**src/rtl/parking_occupancy_fsm.sv**
```systemverilog
// ============================================================================
// Module   : parking_occupancy_fsm
// Purpose  : Two-sensor car entry/exit detector producing one-cycle pulses.
//            Optional macro PARKING_INPUT_SYNC_EN adds 2-flop input synchronizers.
// Revision : 1.0 - initial release
// ============================================================================
`default_nettype none

module parking_occupancy_fsm (
    input  logic clk,
    input  logic reset,
    input  logic a,
    input  logic b,
    output logic enter,
    output logic exit
);

    typedef enum logic [2:0] {
        IDLE = 3'd0,
        EN1  = 3'd1,
        EN2  = 3'd2,
        EN3  = 3'd3,
        EX1  = 3'd4,
        EX2  = 3'd5,
        EX3  = 3'd6,
        WAIT = 3'd7
    } state_t;

    state_t     r_state;
    logic       w_a;
    logic       w_b;
    logic [1:0] w_ab;

`ifdef PARKING_INPUT_SYNC_EN
    logic [1:0] r_a_sync;
    logic [1:0] r_b_sync;

    always_ff @(posedge clk) begin
        if (!reset) begin
            r_a_sync <= 2'b00;
            r_b_sync <= 2'b00;
        end else begin
            r_a_sync <= {r_a_sync[0], a};
            r_b_sync <= {r_b_sync[0], b};
        end
    end

    assign w_a = r_a_sync[1];
    assign w_b = r_b_sync[1];
`else
    assign w_a = a;
    assign w_b = b;
`endif

    assign w_ab = {w_a, w_b};

    // Pulses are registered and default low, so a held 00 in IDLE never retriggers.
    always_ff @(posedge clk) begin
        if (!reset) begin
            r_state <= IDLE;
            enter   <= 1'b0;
            exit    <= 1'b0;
        end else begin
            enter <= 1'b0;
            exit  <= 1'b0;
            case (r_state)
                IDLE: case (w_ab)
                    2'b00: r_state <= IDLE;
                    2'b10: r_state <= EN1;
                    2'b01: r_state <= EX1;
                    2'b11: r_state <= WAIT;
                endcase
                EN1: case (w_ab)
                    2'b10: r_state <= EN1;
                    2'b11: r_state <= EN2;
                    2'b00: r_state <= IDLE;
                    2'b01: r_state <= WAIT;
                endcase
                EN2: case (w_ab)
                    2'b11: r_state <= EN2;
                    2'b01: r_state <= EN3;
                    2'b10: r_state <= EN1;
                    2'b00: r_state <= WAIT;
                endcase
                EN3: case (w_ab)
                    2'b01: r_state <= EN3;
                    2'b11: r_state <= EN2;
                    2'b00: begin
                        r_state <= IDLE;
                        enter   <= 1'b1;
                    end
                    2'b10: r_state <= WAIT;
                endcase
                EX1: case (w_ab)
                    2'b01: r_state <= EX1;
                    2'b11: r_state <= EX2;
                    2'b00: r_state <= IDLE;
                    2'b10: r_state <= WAIT;
                endcase
                EX2: case (w_ab)
                    2'b11: r_state <= EX2;
                    2'b10: r_state <= EX3;
                    2'b01: r_state <= EX1;
                    2'b00: r_state <= WAIT;
                endcase
                EX3: case (w_ab)
                    2'b10: r_state <= EX3;
                    2'b11: r_state <= EX2;
                    2'b00: begin
                        r_state <= IDLE;
                        exit    <= 1'b1;
                    end
                    2'b01: r_state <= WAIT;
                endcase
                WAIT: begin
                    if (w_ab == 2'b00) r_state <= IDLE;
                    else               r_state <= WAIT;
                end
                default: r_state <= WAIT;
            endcase
        end
    end

endmodule

`default_nettype wire

```
**config.mk**
```make
export PLATFORM = asap7
export DESIGN_NAME = parking_occupancy_fsm
export DESIGN_NICKNAME = d
export VERILOG_FILES = /design/src/rtl/parking_occupancy_fsm.sv
export SDC_FILE = /design/constraint.sdc
export NUM_CORES = 1
export LEC_CHECK = 0
export CAP_MARGIN = 20
export CORE_AREA = 2 2 6.1 6.3
export CORNER = TC
export CTS_CLUSTER_DIAMETER = 30
export DETAILED_ROUTE_END_ITERATION = 7
export DIE_AREA = 0 0 8.1 8.3
export DONT_BUFFER_PORTS = 1
export PLACE_DENSITY_LB_ADDON = 0.2
export SYNTH_ARGS = -nofsm -noshare
export SYNTH_HDL_FRONTEND = slang
export SYNTH_SLANG_ARGS = --single-unit
```
**constraint.sdc**
```tcl
# times in ps, capacitances in fF
create_clock -name clk -period 290 [get_ports clk]
set_input_delay 14.5 -clock clk [delete_from_list [all_inputs] [get_ports clk]]
set_output_delay 14.5 -clock clk [all_outputs]
set_load 2 [all_outputs]
```
== After elaboration in Yosys (flattened, before gate mapping) ==
Cells that the tools add are included.
Widths: inputs -> output; s select.
Word-level totals
  output and inout port bits: 2
  register bits: 5
  input bits: 4
  word-level logic and storage cells: 27
Operators by class
  equality and inequality tests: 10
  reductions and logical operators: 4
  mux-type cells: 10
Operators by type and width (count)
  $pmux 3 s4: 7
  $pmux 3 s8: 1
  $eq 3x3->1 const B: 4
  $eq 3x2->1 const B: 2
  $eq 2x2->1 const B: 2
  $reduce_and 2->1: 2
  $eq 3x1->1 const B: 1
  $logic_not 3->1: 1
  $mux 3: 1
  $eq 2x1->1 const B: 1
  $logic_not 2->1: 1
  $mux 1: 1

== Longest topological paths before layout ==
Gate-level depths: netlist (run 1).
  word-level depth: 3
  gate-level depth with buffers: 5
  mapped depth without buffers: 4

== Worst setup path before layout (run 1) ==
Ideal clock, no wire load.
  path type: register to register
  from: register r_state[0]
  to: register r_state[2]
  buffers on the path: 0
  data required time: 272.5 ps
  library setup time: 17.5 ps
  data arrival time: 159.5 ps
  cell stages (with the launch flop): 5
  period minus slack after synthesis: 177.0 ps
  slack: 113.0 ps
  cell sequence: DFFHQNx1 -> INVx1 -> AND2x2 -> OA211x2 -> OA21x2
On the way
  cells in the longest elaborated chain, start to end: 2
  elaborated cells between the ends (all ways): 9
  those cells by class: eq/ne (7); mux (1); reduce/logical (1)
Ends and longest elaborated chain
  start: declaration: line 29  | state_t r_state;
  start signal: assignment: line 60  | r_state <= IDLE;
  start signal: assignment: line 68  | 2'b00: r_state <= IDLE;
  start signal: assignment: line 69  | 2'b10: r_state <= EN1;
  $eq 3x3->1 (tied with other cells): line 66  | case (r_state)
  $pmux 3 s8 (*): line 66
Mark *: on every way between the ends. The rest lies on a longest branch, timed or not.
A chain may end at the register's enable or synchronous reset.

== Final worst setup path (run 1) ==
Same ends and word-level chain as after synthesis.

==> results.cfg, run 1 <==
[outcome]
status = complete, no violations

[sta]
tightest_slew_ps = 82.2
fin_setup_tns_ps = 0
timing.fmax_mhz = 5130
rsz0062_at_grt = no
min_period_over_period = 0.672
drv_slew = 0
finClkSkew_ps = 1.71
setup_viol = 0
slew_headroom = 0.743
hold_ws_ps = 1.24
hold_viol = 0
period_needed_ps = 195

[synth]
netlist_area_um2 = 5.21
synthCells = 44
synth_area_per_cell_um2 = 0.118
synth_ff_type = DFFHQNx1
synth-seq-area-share = 0.280
ys_top_cells_by_area = DFFHQNx1 (28%), AND3x1 (13%), OA211x2 (6.7%)
synth_top_cell_by_area = DFFHQNx1
synth-async-reset-ratio = 0
synth_top_area_frac = 0.280
ys_warn_count = 1
yosysUniqueCellTypes = 19
ys_seq_elements = 5
synthesis.nets = 48

[placement]
gp_congestion = 0.469
io_buffers = 0
dpl.hpwl_um = 81.3

[cts]
cts_setup_buffers = 0
cts_buffers = 3
cts_resized = 0
clk_latency_ps = 36
cts_buffer_depth = 2
root_buffer = BUFx2
clk_pin_slew_ps = 13
cts_tree = built
h-tree-depth = 1
clock_sinks = 5

[detailed_routing]
drtIter0Drc = 10
via_per_inst = 5.13
wl_m3_um = 47
wl_m2_um = 39
antenna_left = 0
first_pass_iters = 2
routed_wl_um = 106
wl_per_cell_um = 1.38
wl_m4_um = 15
drc = 0
vias = 395

[worst_setup_path]
required_ps = 321
endpoint_kind = flip-flop
critical_path_class = reg -> reg
crit_fanout = 8
crit_arrival_ps = 226
worstSetupStartpointType = flip-flop

[layout]
diodes = 0
layout-drive-gt1-share = 0.298
layout.nets = 52
area_growth_pct = 16.5

[die]
core-area_um2 = 16.2
io_pins = 6
design.die.area_um2 = 67.2
rows = 15
die_h_um = 8.30
die_w_um = 8.10
initial_core_util = 0.322

[flow_run]
maxCapViolations = 0

[global_routing]
grt-ovfl-total = 0
grt_pass1_vias = 388
grt_pass1_wl_um = 173
grt_start_max_net_pins = 11
groute.usage.overall = 0.0211

[power_and_ir_drop]
p_per_area_nw_per_um2 = 11300
peakVddDrop_mv = 1.66
leakage_nw = 4.26

[hold_path]
worstHoldPathType = in -> reg
[layout make-up]
| cell class | instances | area (um2) |
|---|---|---|
| flip-flops and latches | 5 | 1.46 |
| clock buffers | 4 | 0.292 |
| well taps | 30 | 0.875 |
| repair buffers | 1 | 0.0729 |
| inverters | 9 | 0.496 |
| fillers | 80 | 10.1 |
| multi-input cells | 28 | 2.87 |
[metrics by stage]
stage / setup slack, ps / util / total power (W) / cells / instance area [um2]
2_1_floorplan: 113 / - / 0.0000470 / 44 / 5.21
4_1_cts: 96.3 / 0.375 / 0.0000689 / 77 / 6.07
6_report: 95.0 / 0.375 / 0.0000687 / 77 / 6.07
3_3_place_gp: 101 / 0.352 / 0.0000458 / 72 / 5.70
5_1_grt: 90.0 / 0.375 / 0.0000708 / 77 / 6.07
3_5_place_dp: 98.2 / 0.352 / 0.0000464 / 72 / 5.70
[placed cells by master, fill, tap and decap left out]
cell type	netlist	layout
AND3x1	8	8
INVx1	7	7
BUFx2	0	5
DFFHQNx1	5	5
OA211x2	3	3
AO21x1	3	3
OR3x1	2	2
NOR2x1	2	2
AO22x1	2	2
OA21x2	2	2
NOR2x2	1	1
INVx4	1	1
INVx5	1	1
AOI22x1	1	1
AND4x1	1	1
AO221x1	1	1
AND2x2	1	1
AO32x1	1	1
[where the power goes]
group	total, W	switching (W)	internal (W)	leakage, nW
sequential	0.0000293	0.00000522	0.0000241	1.12
clock	0.0000223	0.00000848	0.0000138	0.273
combinational	0.0000171	0.00000748	0.00000963	2.87
[cell usage after synthesis, types with 2 or more instances]
library cell	instances
AND3x1	8
DFFHQNx1	5
AO22x1	2
NOR2x1	2
INVx1	7
OA211x2	3
AO21x1	3
OR3x1	2
OA21x2	2
[worst max-delay path, stage by stage, from the launching register on]
cell and delay, ps:
DFFHQNx1 75, INVx1 31, AND2x2 29, OA211x2 30, OA21x2 25
[final timing paths]
check                           depth (start not counted)  slack [ps]                   from               endpoint
worst min-delay path                                    2           1                  reset  r_state[1]$_SDFF_PN0_
worst max register to register                          4          95  r_state[0]$_SDFF_PN0_  r_state[2]$_SDFF_PN0_
worst max-delay path                                    4          95  r_state[0]$_SDFF_PN0_  r_state[2]$_SDFF_PN0_
worst min register to register                          1          80  r_state[0]$_SDFF_PN0_        exit$_SDFF_PN0_
[sequential cells by signal (all words and copies together) (netlist names)]
signal and flops:
r_state 3, exit 1, enter 1
[what timing repair did]
action / CTS / global route
setup endpoints to repair: 0 / 0
hold buffers: 1 / 0
hold endpoints to repair: 4 / 0
[metal layers]
layer  vias to the layer above  share of wire  global-route usage
M2                         198           0.37              0.0389
M5                           0          0.028              0.0143
M6                           0              0                   0
M4                           3           0.14              0.0156
M1                         161              -                   -
M7                           -              0                   0
M3                          33           0.44              0.0362
[cell families (layout without fill, tap and decap cells)]
logic type             after synthesis  in the layout  share of synthesized area
AOI/OAI and AO/OA                   13             13                      0.286
buffers and inverters               11             14                      0.168
DFF                                  5              5                      0.280
and+or+nand+nor                     15             15                      0.266
Note: power is estimated with default switching activity, not from simulation.
==> run 2, diff against run 1 <==
==> constraint.sdc (replaced) <==
# times in ps, capacitances in fF
create_clock -name clk -period 200 [get_ports clk]
set_input_delay 10 -clock clk [delete_from_list [all_inputs] [get_ports clk]]
set_output_delay 10 -clock clk [all_outputs]
set_load 2 [all_outputs]
==> run 2 against run 1 <==
Against the previous run:
- via count is 1.0% lower
- final area is 5.5% higher
- maximum frequency is 1.5% higher
- clock power is 45% higher
- worst hold slack better by 1.4 ps
- count of clock-buffer cells in the layout stayed put
- global-route usage is 0.12 points higher
- worst setup slack worse by 87 ps
- wire length is 1.9% higher
==> results.cfg, run 2 (same netlist as run 1, synthesis figures left out) <==
[worst_setup_path]
crit_arrival_ps = 223
required_ps = 231
endpoint_kind = flip-flop
reg2reg_from = r_state[2]$_SDFF_PN0_
r2r_slack_ps = 8
worstSetupStartpointType = flip-flop
critical_path_class = reg -> reg
r2r_end = r_state[0]$_SDFF_PN0_
rr_worst_depth = 4
crit_fanout = 8

[cts]
clk_pin_slew_ps = 12
cts_buffers = 3
h-tree-depth = 1
clock_sinks = 5
cts_tree = built
cts_buffer_depth = 2
root_buffer = BUFx2
clk_latency_ps = 36

[hold_path]
hold_path_end = r_state[0]$_SDFF_PN0_
worstHoldPathType = in -> reg
whs_path_depth = 2
min_from = reset

[placement]
io_buffers = 0
gp_congestion = 0.475
dpl.hpwl_um = 81.4

[die]
core-area_um2 = 16.2
io_pins = 6
design.die.area_um2 = 67.2
die_h_um = 8.30
initial_core_util = 0.322
die_w_um = 8.10
rows = 15

[detailed_routing]
via_per_inst = 4.83
drtIter0Drc = 7
wl_per_cell_um = 1.33
antenna_left = 0
routed_wl_um = 108
drc = 0
vias = 391
first_pass_iters = 2

[power_and_ir_drop]
leakage_nw = 4.71
p_total_w = 0.000104
p_per_area_nw_per_um2 = 16300
peakVddDrop_mv = 2.70

[sta]
tightest_slew_ps = 79.6
fin_setup_tns_ps = 0
drv_slew = 0
hold_viol = 0
finClkSkew_ps = 1.39
timing.fmax_mhz = 5200
setup_viol = 0
rsz0062_at_grt = no
min_period_over_period = 0.961
slew_headroom = 0.751
period_needed_ps = 192

[global_routing]
use_m2 = 0.0373
groute.usage.overall = 0.0223
grt_start_max_net_pins = 11
top_usage_layer = M3
grt_pass1_vias = 426
grt_util_m3 = 0.0432
grt-ovfl-total = 0
grt_pass1_wl_um = 184
grt_use_m4 = 0.0186

[layout]
layout-drive-gt1-share = 0.353
largest_register_ffs = 3
top_register = r_state
layout_common_cells = AND3x1 (8), INVx1 (7), BUFx2 (6), DFFHQNx1 (5)
area_growth_pct = 23.0
diodes = 0
layout.nets = 56
num-fill-cells = 90
final_common_cell = AND3x1
reg_top3 = r_state: 3 flops, enter: 1 flops, exit: 1 flops

[outcome]
status = complete, no violations

[flow_run]
maxCapViolations = 0
run 2: cell types whose count changed in the layout (fill, tap and decap cells not counted):
cell,previous run,this run
BUFx3,0,3
BUFx2,5,6
run 2: critical path, cell delays in order (launching register included):
cell	delay, ps
DFFHQNx1	83
NOR2x1	28
AO22x1	30
AND3x1	18
OR3x1	28
run 2: worst max-delay path by stage:
| stage | from | to | slack [ps] | cells after the start |
|---|---|---|---|---|
| after floorplan | r_state[0]$_SDFF_PN0_ | r_state[2]$_SDFF_PN0_ | 23 | 4 |
| after global placement | r_state[2]$_SDFF_PN0_ | r_state[0]$_SDFF_PN0_ | 10 | 4 |
| after detailed placement | r_state[2]$_SDFF_PN0_ | r_state[0]$_SDFF_PN0_ | 11 | 4 |
| after CTS | r_state[2]$_SDFF_PN0_ | r_state[0]$_SDFF_PN0_ | 9 | 4 |
| after global routing | r_state[2]$_SDFF_PN0_ | r_state[0]$_SDFF_PN0_ | 2 | 4 |
| final | r_state[2]$_SDFF_PN0_ | r_state[0]$_SDFF_PN0_ | 8 | 4 |
run 2: power breakdown:
group	switching, W	total, W	internal (W)	leakage (nW)
registers	0.00000575	0.0000407	0.0000349	1.12
clock network	0.0000124	0.0000324	0.0000200	0.273
logic	0.0000137	0.0000313	0.0000177	3.32
run 2: timing repair:
| item | 4_1_cts | 5_1_grt |
|---|---|---|
| resized for setup | 0 | 0 |
| hold buffers | 2 | 0 |
| hold endpoints to repair | 5 | 0 |
| setup buffers | 0 | 0 |
run 2: routing by layer:
metal / vias to the layer above / wire (um)
M7: - / 0
M4: 3 / 12
M2: 202 / 37
M5: 0 / 4
M1: 169 / -
M3: 17 / 52
M6: 0 / 0
run 2: cell type report:
type,instances,area [um2],share of cell area
timing repair buffer,5,0.408,0.0638
clock buffer,4,0.292,0.0456
multi-input combinational,28,2.87,0.449
inverter,9,0.496,0.0774
tap,30,0.875,0.137
sequential,5,1.46,0.228
run 2: stage by stage:
step | hold slack, ps | worst slack (ps) | utilization | instance area, um2 | std cells
floorplan | 13.1 | 23.0 | - | 5.21 | 44
global placement | 14.3 | 10.2 | 0.368 | 5.96 | 75
detailed placement | 14.2 | 11.5 | 0.368 | 5.96 | 75
CTS | 1.64 | 9.09 | 0.395 | 6.40 | 81
global route | 2.80 | 2.24 | 0.395 | 6.40 | 81
finish | 2.59 | 7.81 | 0.395 | 6.40 | 81
==> run 3, diff against run 2 <==
==> constraint.sdc (replaced) <==
# times in ps, capacitances in fF
create_clock -name clk -period 220 [get_ports clk]
set_input_delay 11 -clock clk [delete_from_list [all_inputs] [get_ports clk]]
set_output_delay 11 -clock clk [all_outputs]
set_load 2 [all_outputs]
==> run 3 against run 2 <==
Against the previous run:
- clock power is 9.9% lower
- count of clock-buffer cells in the layout stayed put
- sequential cell count stayed put
- final area is 3.0% lower
- largest power group unchanged
- maximum frequency is 7.7% lower
- first-iteration DRC count grew to 3.7 times the previous value
- critical endpoint is now r_state[1]$_SDFF_PN0_
- combinational power is 25% lower
- sequential share of layout area is 0.70 points higher
- via count is 3.3% higher
- highest routed layer unchanged
- wire length is 7.4% lower
- global-route usage is 0.20 points lower
==> results.cfg, run 3 (same netlist as run 1, synthesis figures left out) <==
[outcome]
status = complete, no violations

[worst_setup_path]
crit_fanout = 7
cp_cell_sequence = INVx1 > AO22x1 > AO32x1 > OA21x2 > BUFx2
reg2reg_from = r_state[1]$_SDFF_PN0_
required_ps = 253
critical_path_class = reg -> reg
r2r_slack_ps = 12
rr_worst_depth = 5
endpoint_kind = flip-flop
crit_path_max_incr_delay_ps = 75
r2r_end = r_state[1]$_SDFF_PN0_
crit_arrival_ps = 242
worstSetupStartpointType = flip-flop
critical-path-slowest-cell = DFFHQNx1

[detailed_routing]
via_per_inst = 5.11
routed_wl_um = 100
drtIter0Drc = 26
vias = 404
first_pass_iters = 2
antenna_left = 0
drc = 0
wl_per_cell_um = 1.27

[sta]
rsz0062_at_grt = no
slew_headroom = 0.743
finClkSkew_ps = 1.37
tightest_slew_ps = 82.2
fin_setup_tns_ps = 0
drv_slew = 0
hold_viol = 0
timing.fmax_mhz = 4800
min_period_over_period = 0.947
period_needed_ps = 208
setup_viol = 0
hold_ws_ps = 3.46

[cts]
cts_setup_buffers = 0
cts_buffer_depth = 2
cts_tree = built
clk_pin_slew_ps = 12
h-tree-depth = 1
clk_latency_ps = 36
clock_sinks = 5
cts_buffers = 3
root_buffer = BUFx2
cts_resized = 0

[power_and_ir_drop]
combPwrFrac = 0.256
p_clk_frac = 0.320
switching_share = 0.304
leakage_nw = 4.42
power.switching_w = 0.0000277
internal-power_w = 0.0000635
peakVddDrop_mv = 2.61
p_total_w = 0.0000912
seqPwrFrac = 0.424
p_per_area_nw_per_um2 = 14700

[layout]
area_growth_pct = 19.3
layout-drive-gt1-share = 0.327
top_register = r_state
multi_input_area_um2 = 2.87
reg_top3 = r_state: 3 flops, enter: 1 flops, exit: 1 flops
largest_register_ffs = 3
finalInstanceArea_um2 = 6.21
ff_latch_area_um2 = 1.46
diodes = 0
layout.nets = 54
num-fill-cells = 84
final_common_cell = AND3x1
layout_common_cells = AND3x1 (8), INVx1 (7), BUFx2 (7), DFFHQNx1 (5)

[hold_path]
min_from = b
hold_path_end = enter$_SDFF_PN0_
worstHoldPathType = in -> reg
whs_path_depth = 3

[global_routing]
grt_start_max_net_pins = 11
groute.usage.overall = 0.0204
grt-ovfl-total = 0
grt_pass1_vias = 374
grt_pass1_wl_um = 160

[placement]
io_buffers = 0
place_area_um2 = 5.70
dpl.hpwl_um = 76.5
gp_congestion = 0.471

[die]
design.die.area_um2 = 67.2
die_w_um = 8.10
io_pins = 6
initial_core_util = 0.322
rows = 15
core-area_um2 = 16.2
die_h_um = 8.30

[flow_run]
maxCapViolations = 0
[run 3: cell types whose count changed in the layout (fill, tap and decap cells not counted)]
cell and change:
BUFx2 +1, BUFx3 -3
[run 3: power groups by stage]
stage                      Clock, W  Sequential, W  Combinational [W]
final                     0.0000292      0.0000386          0.0000234
after global routing      0.0000307      0.0000390          0.0000244
after CTS                 0.0000296      0.0000385          0.0000233
after detailed placement          0      0.0000391          0.0000217
after global placement            0      0.0000392          0.0000214
after floorplan                   0      0.0000363          0.0000257
[run 3: routing by layer]
| metal | part of all wire | wire (um) | vias to the layer above | track usage |
|---|---|---|---|---|
| M1 | - | - | 165 | - |
| M2 | 0.37 | 37 | 213 | 0.0352 |
| M3 | 0.44 | 44 | 21 | 0.0325 |
| M4 | 0.14 | 14 | 5 | 0.0180 |
| M5 | 0.040 | 4 | 0 | 0.0168 |
| M6 | 0 | 0 | 0 | 0 |
| M7 | 0 | 0 | - | 0 |
[run 3: worst max-delay path: cells and delay by family, from the launching register on]
family                 cells  cell delay, ps
AOI/OAI and AO/OA          3              86
DFF                        1              75
buffers and inverters      2              44
[run 3: worst max-delay path by stage]
stage | start | endpoint | slack (ps) | cells after the start
final | r_state[1]$_SDFF_PN0_ | r_state[1]$_SDFF_PN0_ | 12 | 5
after global routing | r_state[0]$_SDFF_PN0_ | r_state[1]$_SDFF_PN0_ | 7 | 5
after CTS | r_state[0]$_SDFF_PN0_ | r_state[1]$_SDFF_PN0_ | 14 | 5
after detailed placement | r_state[0]$_SDFF_PN0_ | r_state[2]$_SDFF_PN0_ | 28 | 4
after global placement | r_state[0]$_SDFF_PN0_ | r_state[2]$_SDFF_PN0_ | 29 | 4
after floorplan | r_state[0]$_SDFF_PN0_ | r_state[2]$_SDFF_PN0_ | 43 | 4
[run 3: cell type report]
cell class / count / area share
Clock buffer: 4 / 0.0469
Inverter: 9 / 0.0798
Multi-Input combinational cell: 28 / 0.462
Sequential cell: 5 / 0.235
Tap cell: 30 / 0.141
Timing Repair Buffer: 3 / 0.0352
[run 3: timing repair]
item	in CTS	in global routing
setup endpoints to repair	0	0
hold endpoints to repair	4	0
hold buffers	3	0
[run 3: metrics by stage]
stage	util	worst slack [ps]	std cells
floorplan	-	43.0	44
finish	0.384	11.7	79
detailed placement	0.352	28.5	72
CTS	0.384	13.7	79
global placement	0.352	29.1	72
global route	0.384	6.90	79
